**config.mk**
```make
export PLATFORM = asap7
export DESIGN_NAME = traffic_light_ctrl
export DESIGN_NICKNAME = d
export VERILOG_FILES = /design/src/rtl/traffic_light_ctrl.sv
export SDC_FILE = /design/constraint.sdc
export NUM_CORES = 1
export LEC_CHECK = 0
export BUFFER_PORTS_ARGS = -buffer_cell BUFx2_ASAP7_75t_R
export CAP_MARGIN = 20
export CORE_MARGIN = 1
export CORE_UTILIZATION = 35
export CORNER = TC
export DETAILED_ROUTE_END_ITERATION = 6
export HOLD_SLACK_MARGIN = 6.0
export SETUP_SLACK_MARGIN = 5.0
export SLEW_MARGIN = 20
export SYNTH_ARGS = -nofsm -noshare
export SYNTH_HDL_FRONTEND = slang
export SYNTH_SLANG_ARGS = --single-unit
```
**constraint.sdc**
```tcl
# times in ps, capacitances in fF
create_clock -name clk -period 280 [get_ports clk]
set_input_delay 56 -clock clk [delete_from_list [all_inputs] [get_ports clk]]
set_output_delay 56 -clock clk [all_outputs]
set_load 2 [all_outputs]
```
**src/rtl/traffic_light_ctrl.sv**
```systemverilog
// traffic_light_ctrl: two-road intersection phase FSM with dwell timer, lamp decode and mux select
module traffic_light_ctrl #(
    parameter int TW          = 4,
    parameter int T_GREEN_MIN = 4,
    parameter int T_GREEN_MAX = 12,
    parameter int T_YELLOW    = 2,
    parameter int T_ALLRED    = 1
) (
    input  logic       clk,
    input  logic       rst_n,
    input  logic       req_b,
    input  logic       hold,
    output logic [2:0] light_a,
    output logic [2:0] light_b,
    output logic       sel,
    output logic [2:0] state_o
);
    typedef enum logic [2:0] {
        A_GREEN    = 3'd0,
        A_YELLOW   = 3'd1,
        ALL_RED_AB = 3'd2,
        B_GREEN    = 3'd3,
        B_YELLOW   = 3'd4,
        ALL_RED_BA = 3'd5
    } state_t;

    localparam logic [TW-1:0] GMIN = TW'(T_GREEN_MIN - 1);
    localparam logic [TW-1:0] GMAX = TW'(T_GREEN_MAX - 1);
    localparam logic [TW-1:0] YEND = TW'(T_YELLOW - 1);
    localparam logic [TW-1:0] REND = TW'(T_ALLRED - 1);

    state_t        state, nxt, cand;
    logic [TW-1:0] timer, nxt_timer;
    logic          pending_b, nxt_pend, dem_b, go, bad;

    // next-state, timer and pending-request logic; illegal codes escape to A_GREEN even under hold
    always_comb begin
        dem_b = pending_b | req_b;
        go    = 1'b0;
        bad   = 1'b0;
        cand  = A_GREEN;
        case (state)
            A_GREEN:    begin go = (timer >= GMIN) && dem_b; cand = A_YELLOW; end
            A_YELLOW:   begin go = timer == YEND; cand = ALL_RED_AB; end
            ALL_RED_AB: begin go = timer == REND; cand = B_GREEN; end
            B_GREEN:    begin go = (timer == GMAX) || ((timer >= GMIN) && !req_b); cand = B_YELLOW; end
            B_YELLOW:   begin go = timer == YEND; cand = ALL_RED_BA; end
            ALL_RED_BA: begin go = timer == REND; cand = A_GREEN; end
            default:    begin bad = 1'b1; cand = A_GREEN; end
        endcase
        nxt       = (bad || (go && !hold)) ? cand : state;
        nxt_timer = (bad || (go && !hold)) ? '0 :
                    hold ? timer :
                    (state == A_GREEN && timer >= GMIN) ? GMIN : timer + 1'b1;
        nxt_pend  = (nxt == B_GREEN && state != B_GREEN) ? 1'b0 :
                    (req_b && state != B_GREEN) ? 1'b1 : pending_b;
    end

    // state registers; lamps and select are registered from the next state so they track it exactly
    always_ff @(posedge clk) begin
        if (!rst_n) begin
            state     <= A_GREEN;
            timer     <= '0;
            pending_b <= 1'b0;
            light_a   <= 3'b001;
            light_b   <= 3'b100;
            sel       <= 1'b0;
        end else begin
            state     <= nxt;
            timer     <= nxt_timer;
            pending_b <= nxt_pend;
            light_a   <= nxt == A_GREEN ? 3'b001 : nxt == A_YELLOW ? 3'b010 : 3'b100;
            light_b   <= nxt == B_GREEN ? 3'b001 : nxt == B_YELLOW ? 3'b010 : 3'b100;
            sel       <= nxt == B_GREEN || nxt == B_YELLOW;
        end
    end

    assign state_o = state;
endmodule

```
Yosys cells after proc, flatten, opt, wreduce, memory -nomap -nowiden
Index checks and enable logic that the tools add are counted.

operators by class
  bitwise logic cells = 2
  reduce and logical (&&, ||, !) cells = 21
  mux-type cells = 8
  eq/ne operators = 11
  $lt $le $gt $ge = 1
  add/subtract/negate cells = 1

operators with widths
  cell                                                                                 count
  3-bit case mux with 5 select lines                                                   1
  3-bit two-way mux                                                                    4
  2-bit OR reduction                                                                   6
  3-bit by 2-bit equality test with 1-bit output, second input constant                3
  3-bit equality test, second input constant                                           3
  3-bit by 1-bit equality test with 1-bit output, second input constant                2
  1-bit logical AND                                                                    6
  3-bit zero test                                                                      2
  6-bit OR reduction                                                                   1
  4-bit by 1-bit adder with 4-bit output, second input constant                        1
  4-bit by 1-bit equality test with 1-bit output, second input constant                1
  4-bit equality test, second input constant                                           1
  4-bit by 2-bit greater-or-equal comparator with 1-bit output, second input constant  1
  4-bit zero test                                                                      1
  4-bit two-way mux                                                                    1
  1-bit case mux with 4 select lines                                                   1
  1-bit logical OR                                                                     3
  3-bit by 2-bit inequality test with 1-bit output, second input constant              1
  1-bit zero test                                                                      2
  1-bit two-way mux                                                                    1
  1-bit inverter                                                                       1
  1-bit bitwise OR                                                                     1

storage, ports and cells
  input bits = 4
  logic and storage cells = 51
  register bits after elaboration = 15
  output and inout bits = 10

Depth between registers and ports, before layout
Gate-level depths: netlist of the first run.

  word-level depth = 10
  gate-level depth with buffers = 6

Worst setup path before layout of the first run
Ideal clock, no wire load.

  path kind = register to register
  start = register timer[1]
  end = register light_a[1]
  data arrival time = 230.2 ps
  library setup time = 20.9 ps
  clock period less this slack = 251.1 ps
  buffers on the path = 0
  setup slack = 28.9 ps
  required time = 259.1 ps
  cell stages (with the launch flop) = 6
  cell sequence = DFFHQNx1 > OR2x6 > OR3x1 > AOI211x1 > OR4x2 > AND5x1

on the way
  cells in the longest elaborated chain, start to end = 9
  elaborated cells on any way between the ends = 15
  those cells by class = order compare: 1; eq/ne: 3; mux: 3; reduce/logical: 8

ends and longest elaborated chain
  what                                                                                      RTL line  text
  from (decl)                                                                               33        logic [TW-1:0] timer, nxt_timer;
  from (signal assigned)                                                                    70        timer <= nxt_timer;
  4-bit by 2-bit greater-or-equal comparator with 1-bit output                              43, 46
  1-bit logical AND                                                                         46        B_GREEN: begin go = (timer == GMAX) || ((timer >= GMIN) && !req_b); cand = B_YELLOW; end
  1-bit logical OR                                                                          46
  1-bit case mux with 4 select lines (*)                                                    42        case (state)
  1-bit logical AND (*)                                                                     51        nxt = (bad || (go && !hold)) ? cand : state;
  1-bit logical OR (*)                                                                      51
  3-bit two-way mux (*)                                                                     51
  3-bit by 1-bit equality test with 1-bit output / 3-bit zero test (equally long branches)  72        light_a <= nxt == A_GREEN ? 3'b001 : nxt == A_YELLOW ? 3'b010 : 3'b100;
  3-bit two-way mux / 2-bit OR reduction (equally long branches)                            --
  to (signal assigned)                                                                      72
  to (decl)                                                                                 13        output logic [2:0] light_a,

Every way passes the cells marked *; elsewhere a longest branch is shown, timed or not.
A chain may end at the register's enable or synchronous reset.

Worst setup path after layout of the first run
  start = register state[1] (netlist: state_o[1])
  end = register light_a[1]

on the way
  cells in the longest elaborated chain, start to end = 8
  elaborated cells on any way between the ends = 19
  those cells by class = eq/ne: 6; mux: 5; reduce/logical: 8

ends and longest elaborated chain
  what                                                                                      RTL line  text
  from (decl)                                                                               32        state_t state, nxt, cand;
  from (signal assigned)                                                                    69        state <= nxt;
  3-bit equality test (tied with other cells)                                               42
  2-bit OR reduction (no line)                                                              --
  1-bit case mux with 4 select lines                                                        42
  1-bit logical AND                                                                         51
  1-bit logical OR                                                                          51
  3-bit two-way mux (*)                                                                     51
  3-bit by 1-bit equality test with 1-bit output / 3-bit zero test (equally long branches)  72
  3-bit two-way mux / 2-bit OR reduction (equally long branches)                            --

Marks and branches as above.

==> summary.txt, run 1 <==
Floorplanning
  – Initial Util: between 30% and 40%
  – Core area: slightly below 40 µm²
  – # rows: 23
  – Die X-Extent: around 8.3 µm
  – Die ar.: slightly below 70 µm²
  – IO Count: 14
  – Die Span Y: 8.34 µm

GRT
  – Grt ovf: 0
  – Gr usage total: 4.65%
  – Largest net degree at the start of global routing: 13
  – First-pass GRT wire length: 396 µm
  – Vias in the first global route: approximately 920

Timing
  – Max-slew headroom: between 70% and 80%
  – Unrepaired setup endpoints after global routing: no
  – Max frequency: about 3800 MHz
  – Clock skew: approximately 3.6 ps
  – Final setup viols: 0
  – Final period util: between 90% and 100%
  – Final worst slack: between 10 and 15 ps
  – Max Slew Vio Count: 0
  – Final min period: 266 ps
  – Worst-margin pin slew: 77.5 ps
  – Setup TNS: 0 ps
  – Hold Vio Cnt, Final: 0

Placed design
  – Dpl hpwl: between 150 and 200 µm
  – Dpl cell area: 16.0 µm²
  – GP Congestion: roughly 0.50
  – Dpl ws: between 10 and 15 ps
  – Number of buffers added on ports: 13

Final layout
  – N_diodes: 0
  – Layout area overhead: 16.7%
  – Share of layout cells above drive strength 1: between 30 and 40%
  – Nets: between 100 and 150
  – Cell area after layout: ~16 µm²
  – Fin util: a little over two fifths

Power
  – Internal Power: ~0.097 mW
  – Combinational power share: 11.5%
  – Tot Pwr: approximately 0.13 mW
  – Clock power frac: between 30% and 40%
  – P_sw: a little over 0.03 mW
  – P_leak: between 15 and 20 nW
  – PD cells: 7770 nW/µm²
  – Max VDD drop: between 2 and 3 mV
  – Sequential power share: 51.4%
  – Sw frac: 24.1%

Synth
  – Post-synthesis register bit count: 15
  – Syn_nets: around 110
  – Post-Syn Area per Cell: 0.130 µm²
  – Sequential fraction of the synthesis area: between 30 and 40%
  – Async set-reset flop share out of synthesis: 0%
  – Synth warnings: 1
  – Post-synthesis cell area: 14.1 µm²
  – Top_reg_cell synth: DFFHQNx1
  – Unique masters post-synth: 36
  – Synthesized netlist cell count: between 100 and 150

Critical path
  – Crit-path cells: INVx3 -> AND4x1 -> OA31x2 -> OR4x2 -> AND5x1
  – Slowest stage delay, CP: 84 ps
  – Crit-path slowest cell: DFFHQNx1
  – Crit path arrival time: ~300 ps
  – Worst-path fanout max: 8
  – Worst setup EP type: register
  – Worst setup SP type: register
  – FF-to-FF path depth: 5
  – Critical path type: reg2reg
  – Worst EP required: between 300 and 400 ps

Clocking
  – Clock Sinks: 15
  – Clock Latency Late Sink: about 44 ps
  – Quantity of gates resized following cts: 0
  – Setup Fix Bufs, Post-CTS: 0
  – CTS buffer count: 3
  – Hold Buf Count CTS: 0
  – TritonCTS clock tree: built
  – Clock transition at the registers of the reported paths: roughly 29 ps
  – H-Tree Depth: 1
  – Clock root cell: BUFx2
  – Clk buf depth: 2

Routing
  – DRC marker count from the first detailed-route iteration: 25
  – Routed vias: 991
  – Routed Antenna Nets: 0
  – Wirelength per Cell: ~1.4 µm
  – DR vias/cell: 5.86
  – WL final: approximately 240 µm
  – DRC viols: 0
  – Pre-antenna DRT Iters: 2

Hold path
  – Hold path cells: 2
  – Hold Crit Class: in2reg

Run
  – Number of max-cap violations: 0

Status
  – Status: finished, final reports clean
## cell usage after synthesis, types with 2 or more instances
cell / instances / share of area, %
AO31x2: 2 / 3.3
OR2x2: 2 / 1.2
AND3x1: 8 / 5.0
NAND2x1: 6 / 3.7
INVx2: 2 / 0.83
INVx1: 12 / 3.7
OA31x2: 2 / 3.1
OR3x1: 9 / 5.6
DFFHQNx1: 15 / 31
AND4x1: 5 / 3.6
BUFx2: 2 / 1.0
OA21x2: 5 / 3.6
NOR3x1: 2 / 2.3
AO21x1: 5 / 3.1
BUFx6f: 4 / 4.1
AND5x1: 2 / 1.7
OAI21x1: 4 / 3.3
NOR2x1: 3 / 1.9
## through the flow
step | hold slack (ps) | cells
after floorplan | 77.0 | 108
after global placement | 81.9 | 165
after detailed placement | 81.8 | 165
after CTS | 34.6 | 169
after global routing | 34.1 | 169
final | 34.9 | 169
## final timing paths
| kind | endpoint | startpoint | slack, ps |
|---|---|---|---|
| min reg2reg | state_o[1] | state_o[2] | 78 |
| min | light_b[2] | rst_n | 35 |
| max | light_a[1] | state_o[1] | 14 |
| max reg2reg | light_a[1] | state_o[1] | 14 |
## power by group through the flow
stage	logic, mW	clock network, mW	registers (mW)
final	0.0147	0.0473	0.0655
after global placement	0.0147	0	0.0682
after detailed placement	0.0145	0	0.0683
after global routing	0.0152	0.0498	0.0656
after CTS	0.0146	0.0479	0.0655
after floorplan	0.0124	0	0.0681
## per-layer routing
layer	up-vias	wire, µm	GRT usage (%)
M7	-	0	0
M6	0	0	0
M5	0	6	1.46
M4	7	18	2.06
M3	45	122	9.99
M2	528	93	9.07
M1	411	-	-
## placed cells by master, fill, tap and decap left out, types with 4 or more instances in the layout
cell type,n
AO21x1,5
BUFx2,16
BUFx3,5
INVx1,12
DFFHQNx1,14
OA21x2,5
NAND2x1,6
AND3x1,8
OR3x1,9
AND4x1,5
OAI21x1,4
## registers in the layout (all words and copies together) (netlist names)
| name | flops |
|---|---|
| timer | 4 |
| light_a | 3 |
| light_b | 3 |
| state_o | 3 |
| pending_b | 1 |
| sel | 1 |
## area by class of cell
type | instances | area, µm²
flip-flops and latches | 15 | 4.39
well taps | 46 | 1.34
fillers | 214 | 22.5
clock buffers | 4 | 0.423
repair buffers | 18 | 1.39
multi-input cells | 71 | 8.16
inverters | 15 | 0.714
## kinds of logic (layout without fill, tap and decap cells)
family	count (synthesis)	after routing	share of synthesized area, %
AND/OR/NAND/NOR	45	45	32.5
AO/OA/AOI/OAI	24	24	23.1
buffers and inverters	22	37	10.9
flip-flops	15	15	31.1
XOR/XNOR	2	2	2.38
## worst max-delay path, delay by kind of cell, from the launching register on
family | cells | cell delay (ps)
AOI/OAI and AO/OA | 1 | 31
DFF | 1 | 84
and+or+nand+nor | 3 | 108
buffers and inverters | 1 | 29
No activity file was read; power rests on OpenSTA's default activity.
==> run 2: changes to the inputs <==
--- a/config.mk
+++ b/config.mk
@@ -7,11 +7,15 @@
 export LEC_CHECK = 0
 export BUFFER_PORTS_ARGS = -buffer_cell BUFx2_ASAP7_75t_R
 export CAP_MARGIN = 20
+export CELL_PAD_IN_SITES_DETAIL_PLACEMENT = 1
+export CELL_PAD_IN_SITES_GLOBAL_PLACEMENT = 2
 export CORE_MARGIN = 1
 export CORE_UTILIZATION = 35
 export CORNER = TC
+export CTS_BUF_LIST = BUFx16f_ASAP7_75t_R
 export DETAILED_ROUTE_END_ITERATION = 6
 export HOLD_SLACK_MARGIN = 6.0
+export PLACE_DENSITY_LB_ADDON = 0.1
 export SETUP_SLACK_MARGIN = 5.0
 export SLEW_MARGIN = 20
 export SYNTH_ARGS = -nofsm -noshare
==> run 2 against run 1 <==
Sequential power increased by 2%; total power increased by 45%; non-clock buffer count increased by 2; global-route usage increased by 0.76 points; die area unchanged; via count increased by 2.6%; combinational power increased by 4%; final cell count increased by 1.2%.
==> summary.txt, run 2 (same netlist as run 1, synthesis figures left out) <==
Status
  – Status: finished, final reports clean

Timing
  – Final worst slack: 19.0 ps (+4.84 ps)
  – Final setup viols: 0 (unchanged)
  – Max-slew headroom: 76.8% (+1.0 points)
  – Hold Vio Cnt, Final: 0 (unchanged)
  – Setup TNS: 0 ps (unchanged)
  – Final min period: 261 ps (-4.84 ps)
  – Max Slew Vio Count: 0 (unchanged)
  – Max frequency: 3830 MHz (+1.9%)
  – Clock skew: 1.36 ps (-2.27 ps)
  – Worst-margin pin slew: 74.2 ps (-3.31 ps)
  – Unrepaired setup endpoints after global routing: no
  – Hold Slack: 50.6 ps (+15.7 ps)
  – Final period util: 93.2% (-1.7 points)

Critical path
  – Critical path type: reg2reg
  – Worst setup EP type: register
  – FF-to-FF Start: timer[2]
  – Worst setup SP type: register
  – Worst-path fanout max: 7 (-1)
  – Crit path arrival time: 291 ps (-6 ps)
  – Worst EP required: 310 ps (-2 ps)
  – Worst Setup SP: timer[2]

Routing
  – Wirelength per Cell: 1.66 µm (+17%)
  – Routed vias: 1,017 (+2.6%)
  – Routed Antenna Nets: 0 (unchanged)
  – DRC viols: 0 (unchanged)
  – DR vias/cell: 5.95 (+1.4%)
  – Pre-antenna DRT Iters: 3 (+1)
  – DRC marker count from the first detailed-route iteration: 1 (-96%)
  – WL final: 284 µm (+18%)

Placed design
  – Dpl hpwl: 222 µm (+13%)
  – Dpl ws: 14.5 ps (-0.103 ps)
  – Number of buffers added on ports: 13 (unchanged)
  – GP Congestion: 0.467 (-6.4%)

Final layout
  – Max reg flops: 4 (unchanged)
  – Top reg by flops: timer
  – Share of layout cells above drive strength 1: 37.6% (+1.0 points)
  – N_diodes: 0 (unchanged)
  – Layout area overhead: 22.6%
  – Fill count: 252 (+18%)
  – Commonest non-fill, non-tap cell in the layout: DFFHQNx1
  – Register Area: 4.39 µm² (unchanged)
  – Multi-input gate area in the final layout: 8.16 µm² (unchanged)
  – Nets: 130 (+1.6%)
  – Fin util: 44.3% (+2.1 points)
  – Most frequent cells in the layout: DFFHQNx1 (14), BUFx2 (13), INVx1 (12)

Power
  – PD cells: 10,700 nW/µm² (+38%)
  – Internal Power: 0.147 mW (+52%)
  – Max VDD drop: 3.64 mV (+25%)
  – Sw frac: 20.2% (-3.9 points)
  – Clock power frac: 55.6% (+19 points)
  – P_leak: 17.3 nW (+11%)
  – Sequential power share: 36.2% (-15 points)
  – Combinational power share: 8.3% (-3.2 points)
  – P_sw: 0.0372 mW (+21%)
  – Tot Pwr: 0.185 mW (+45%)

Hold path
  – Hold Crit Class: in2reg
  – Worst Hold Launch: rst_n

Clocking
  – CTS buffer count: 3 (unchanged)
  – Clock transition at the registers of the reported paths: 9 ps (-20 ps)
  – Clock Sinks: 15 (unchanged)
  – Clk buf depth: 2 (unchanged)
  – Hold Buf Count CTS: 0 (unchanged)
  – Clock root cell: BUFx16f
  – Clock Latency Late Sink: 35 ps (-9 ps)
  – TritonCTS clock tree: built
  – H-Tree Depth: 1 (unchanged)

Floorplanning
  – # rows: 23 (unchanged)
  – Core area: 38.9 µm² (unchanged)
  – Initial Util: 36.2% (unchanged)
  – IO Count: 14 (unchanged)
  – Die Span Y: 8.34 µm (unchanged)
  – Die ar.: 69.6 µm² (unchanged)
  – Die X-Extent: 8.34 µm (unchanged)

GRT
  – Vias in the first global route: 989 (+7.6%)
  – Largest net degree at the start of global routing: 13 (unchanged)
  – Grt ovf: 0 (unchanged)
  – Gr usage total: 5.41% (+0.76 points)
  – First-pass GRT wire length: 462 µm (+17%)

Run
  – Number of max-cap violations: 0 (unchanged)
run 2: cell types whose count changed in the layout (fill, tap and decap cells not counted):
cell / previous run / this run
BUFx6f: 0 / 1
BUFx2: 16 / 13
BUFx10: 1 / 0
BUFx3: 5 / 6
INVx2: 2 / 3
BUFx16f: 0 / 3
run 2: power groups by stage:
stage	combinational, mW	clock [mW]	sequential, mW
CTS	0.0154	0.104	0.0668
detailed placement	0.0152	0	0.0681
floorplan	0.0124	0	0.0681
global route	0.0161	0.105	0.0668
finish	0.0153	0.103	0.0668
global placement	0.0152	0	0.0681
run 2: worst paths after layout:
check / to / slack, ps / cells past startpoint
max: sel / 19 / 5
min: light_b[2] / 51 / 2
max reg2reg: sel / 19 / 5
min reg2reg: state_o[1] / 79 / 2
run 2: worst max-delay path, cell delays in order, from the launching register on:
cell and delay (ps):
DFFHQNx1 75, AO21x1 28, OA21x2 25, AOI211x1 31, OR4x2 59, AO32x1 36
run 2: layout make-up:
type	instances	share of cell area (%)
clock inverters	1	0.338
flip-flops and latches	15	25.4
well taps	46	7.78
inverters	15	4.14
clock buffers	3	5.58
repair buffers	20	9.38
multi-input cells	71	47.3
run 2: metrics by stage:
stage          cell area [µm²]  cells
2_1_floorplan             14.1    108
3_3_place_gp              16.2    167
3_5_place_dp              16.2    167
4_1_cts                   17.2    171
5_1_grt                   17.2    171
6_report                  17.2    171
run 2: what timing repair did:
action / CTS / global route
endpoints found under the setup margin: 0 / 1
setup buffers: 0 / 0
resized for setup: 0 / 1
endpoints found under the hold margin: 0 / 0
run 2: per-layer routing:
metal,track usage (%),wire length (µm),vias up
M1,-,-,416
M2,13.2,124,554
M3,10.1,134,40
M4,1.63,18,7
M5,1.46,6,0
M6,0,0,0
M7,0,0,-
==> run 3: changes to the inputs <==
--- a/config.mk
+++ b/config.mk
@@ -5,6 +5,7 @@
 export SDC_FILE = /design/constraint.sdc
 export NUM_CORES = 1
 export LEC_CHECK = 0
+export ABC_AREA = 1
 export BUFFER_PORTS_ARGS = -buffer_cell BUFx2_ASAP7_75t_R
 export CAP_MARGIN = 20
 export CELL_PAD_IN_SITES_DETAIL_PLACEMENT = 1
@@ -14,6 +15,7 @@
 export CORNER = TC
 export CTS_BUF_LIST = BUFx16f_ASAP7_75t_R
 export DETAILED_ROUTE_END_ITERATION = 6
+export GPL_ROUTABILITY_DRIVEN = 0
 export HOLD_SLACK_MARGIN = 6.0
 export PLACE_DENSITY_LB_ADDON = 0.1
 export SETUP_SLACK_MARGIN = 5.0
==> run 3 against run 2 <==
Sequential share of layout area is 3.8 points lower; the flow now finishes with violations (negative setup slack); largest power group unchanged; design area increased by 17%; largest cell class unchanged; highest routed layer unchanged; clock power increased by 25%; synthesized cell count increased by 7.4%; die area fell by 0.24%; fmax fell by 11%; total power rose by 21%; routed wire length up 2.5%; non-clock buffer count is 23 higher; clock skew grew 0.54 ps.
==> summary.txt, run 3 <==
Critical path
  – Worst setup SP type: register
  – Reg2reg end: light_a[0]
  – Crit-path slowest cell: DFFHQNx1
  – Critical path type: reg2reg
  – Slowest stage delay, CP: 68 ps (-7 ps)
  – Worst EP required: 304 ps (-6 ps)
  – Worst-path fanout max: 5 (-2)
  – CP most frequent cell: NOR2x2
  – FF-to-FF Start: timer[0]
  – Crit path arrival time: 319 ps (+28 ps)
  – Register-to-Register Setup Slack: -15 ps (-34 ps)
  – Crit-path cells: NOR2x2 -> NOR2x1 -> NOR3x1 -> NOR2x1 -> AOI21x1 -> XOR2x2 -> NOR2x2 -> NOR2x2 -> AND2x4
  – Worst setup EP type: register
  – FF-to-FF path depth: 9 (+4)

Final layout
  – Fin util: 51.9% (+7.5 points)
  – Share of layout cells above drive strength 1: 44.4% (+6.8 points)
  – Max reg flops: 4 (unchanged)
  – Nets: 165 (+27%)
  – Top reg by flops: timer
  – Non-filler instance count after layout: 206 (+20%)
  – Layout area overhead: 43.9%
  – N_diodes: 0 (unchanged)
  – Most frequent cells in the layout: BUFx3 (26), INVx1 (20), DFFHQNx1 (15)
  – Commonest non-fill, non-tap cell in the layout: BUFx3
  – Cell area after layout: 20.2 µm² (+17%)

Synth
  – Most frequent cell after synthesis: INVx1
  – Post-synthesis register bit count: 15 (unchanged)
  – Cell accounting for the most synthesized area: DFFHQNx1
  – Synthesized netlist cell count: 116 (+7.4%)
  – Sequential fraction of the synthesis area: 31.2% (+0.097 points)
  – Syn_nets: 120 (+7.1%)
  – Post-Syn Area per Cell: 0.121 µm² (-7.2%)
  – Synth warnings: 1 (unchanged)
  – Async set-reset flop share out of synthesis: 0% (unchanged)
  – Post-synthesis cell area: 14.0 µm² (-0.31%)
  – Top_reg_cell synth: DFFHQNx1
  – Area share of the largest cell type after synthesis: 31.2% (+0.097 points)
  – Synth area leaders: DFFHQNx1 (31%), NOR2x1 (8.1%), AOI21x1 (7.5%)
  – Most frequent cells after synthesis: INVx1 (23), DFFHQNx1 (15), NOR2x1 (13), AOI21x1 (9), NAND2x1 (9)
  – Unique masters post-synth: 22 (-39%)

Routing
  – DR vias/cell: 5.05 (-15%)
  – Routed vias: 1,040 (+2.3%)
  – WL final: 291 µm (+2.5%)
  – Wl on M2: 119 µm (-4.0%)
  – Wirelength per Cell: 1.41 µm (-15%)
  – DRC viols: 0 (unchanged)
  – Routed Antenna Nets: 0 (unchanged)
  – DRC marker count from the first detailed-route iteration: 4 (+3)
  – DR WL M4: 17 µm (-5.6%)
  – WL M3: 141 µm (+5.2%)
  – Pre-antenna DRT Iters: 2 (-1)

Clocking
  – Clock Sinks: 15 (unchanged)
  – TritonCTS clock tree: built
  – Clock Latency Late Sink: 36 ps (about the same)
  – Clk buf depth: 2 (unchanged)
  – Clock transition at the registers of the reported paths: 10 ps (about the same)
  – CTS buffer count: 3 (unchanged)
  – H-Tree Depth: 1 (unchanged)
  – Hold Buf Count CTS: 0 (unchanged)
  – Clock root cell: BUFx16f

GRT
  – Largest net degree at the start of global routing: 11 (-2)
  – Vias in the first global route: 1,065 (+7.7%)
  – First-pass GRT wire length: 473 µm (+2.4%)
  – Gr usage total: 5.68% (+0.27 points)
  – Grt ovf: 0 (unchanged)

Floorplanning
  – Initial Util: 36.1% (-0.11 points)
  – IO Count: 14 (unchanged)
  – # rows: 23 (unchanged)
  – Die Span Y: 8.33 µm (-0.12%)
  – Core area: 38.9 µm² (unchanged)
  – Die X-Extent: 8.33 µm (-0.12%)
  – Die ar.: 69.4 µm² (-0.24%)

Power
  – Internal Power: 0.178 mW (+20%)
  – Sequential power share: 30.8% (-5.4 points)
  – Clock power frac: 57.8% (+2.2 points)
  – P_leak: 23.4 nW (+35%)
  – Combinational power share: 11.4% (+3.1 points)
  – Max VDD drop: 3.35 mV (-7.8%)
  – Sw frac: 20.6% (+0.44 points)
  – Tot Pwr: 0.224 mW (+21%)
  – PD cells: 11,100 nW/µm² (+3.5%)
  – P_sw: 0.0461 mW (+24%)

Timing
  – Clock skew: 1.89 ps (+0.536 ps)
  – Unrepaired setup endpoints after global routing: yes
  – Final min period: 295 ps (+33.9 ps)
  – Max frequency: 3390 MHz (-11%)
  – Setup TNS: -53.3 ps (-53.3 ps)
  – Hold Slack: 47.5 ps (-3.08 ps)
  – Max-slew headroom: 80.9% (+4.1 points)
  – Max Slew Vio Count: 0 (unchanged)
  – Final worst slack: -14.9 ps (-33.9 ps)
  – Worst-margin pin slew: 61.0 ps (-13.2 ps)
  – Final period util: 105% (+12 points)
  – Final setup viols: 6 (+6)
  – Hold Vio Cnt, Final: 0 (unchanged)

Hold path
  – Hold Crit Class: in2reg
  – Worst Hold Launch: rst_n
  – Hold path cells: 2 (unchanged)
  – Hold Crit Endpoint: pending_b

Placed design
  – Dpl hpwl: 223 µm (+0.36%)
  – Dpl ws: -30.2 ps (-44.7 ps)
  – Dpl cell area: 17.8 µm² (+9.8%)
  – Dpl cells: 192 (+15%)
  – Number of buffers added on ports: 13 (unchanged)

Status
  – Failing checks: negative setup slack
  – Status: finished, violations left

Run
  – Number of max-cap violations: 0 (unchanged)
## run 3: cell types whose count changed after synthesis, moves of 3 or more
cell	change
AO21x1	-3
AND4x1	-5
NOR2x1	+10
OR3x1	-5
OA21x2	-3
INVx1	+11
AND3x1	-5
NOR2x2	+4
OAI21x1	+4
AOI21x1	+9
NAND2x1	+3
AND2x2	+4
## run 3: per-layer routing
metal | GRT usage [%] | share of wire [%]
M7 | 0 | 0
M6 | 0 | 0
M5 | 2.41 | 4.1
M4 | 1.88 | 5.8
M3 | 11.4 | 48
M2 | 12.1 | 41
## run 3: critical path, delay by kind of cell, from the launching register on
family / cells / cell delay [ps]
xor gates and xnor gates: 1 / 54
DFF: 1 / 68
AOI/OAI and AO/OA: 1 / 19
and+or+nand+nor: 7 / 139
## run 3: area by class of cell
cell class	count	area, µm²
fillers	285	18.7
multi-input cells	73	8.21
flip-flops and latches	15	4.37
repair buffers	43	3.81
well taps	46	1.34
clock buffers	4	1.28
inverters	25	1.17
## run 3: repair_timing
action,CTS,global route
setup buffers,8,3
setup endpoints to repair,7,12
pin swaps,5,2
resized for setup,5,1
## run 3: cells by family after synthesis
kind of cell    after synthesis  share of synthesized area [%]
simple gates                 46                           34.3
flops                        15                           31.2
buf+inv                      28                           11.1
compound gates               23                           18.7
xor+xnor                      4                           4.68
## run 3: worst max path at each step
stage             start         end
2_1_floorplan  timer[1]  light_a[0]
3_3_place_gp   timer[1]  light_a[0]
3_5_place_dp   timer[1]  light_a[0]
4_1_cts        timer[1]  light_a[0]
5_1_grt        timer[1]  light_a[0]
6_report       timer[0]  light_a[0]
## run 3: power by group through the flow
stage,logic [mW],clock network (mW),registers [mW]
2_1_floorplan,0.0162,0,0.0701
3_3_place_gp,0.0221,0,0.0702
3_5_place_dp,0.0223,0,0.0703
4_1_cts,0.0250,0.130,0.0688
5_1_grt,0.0267,0.132,0.0688
6_report,0.0255,0.129,0.0688
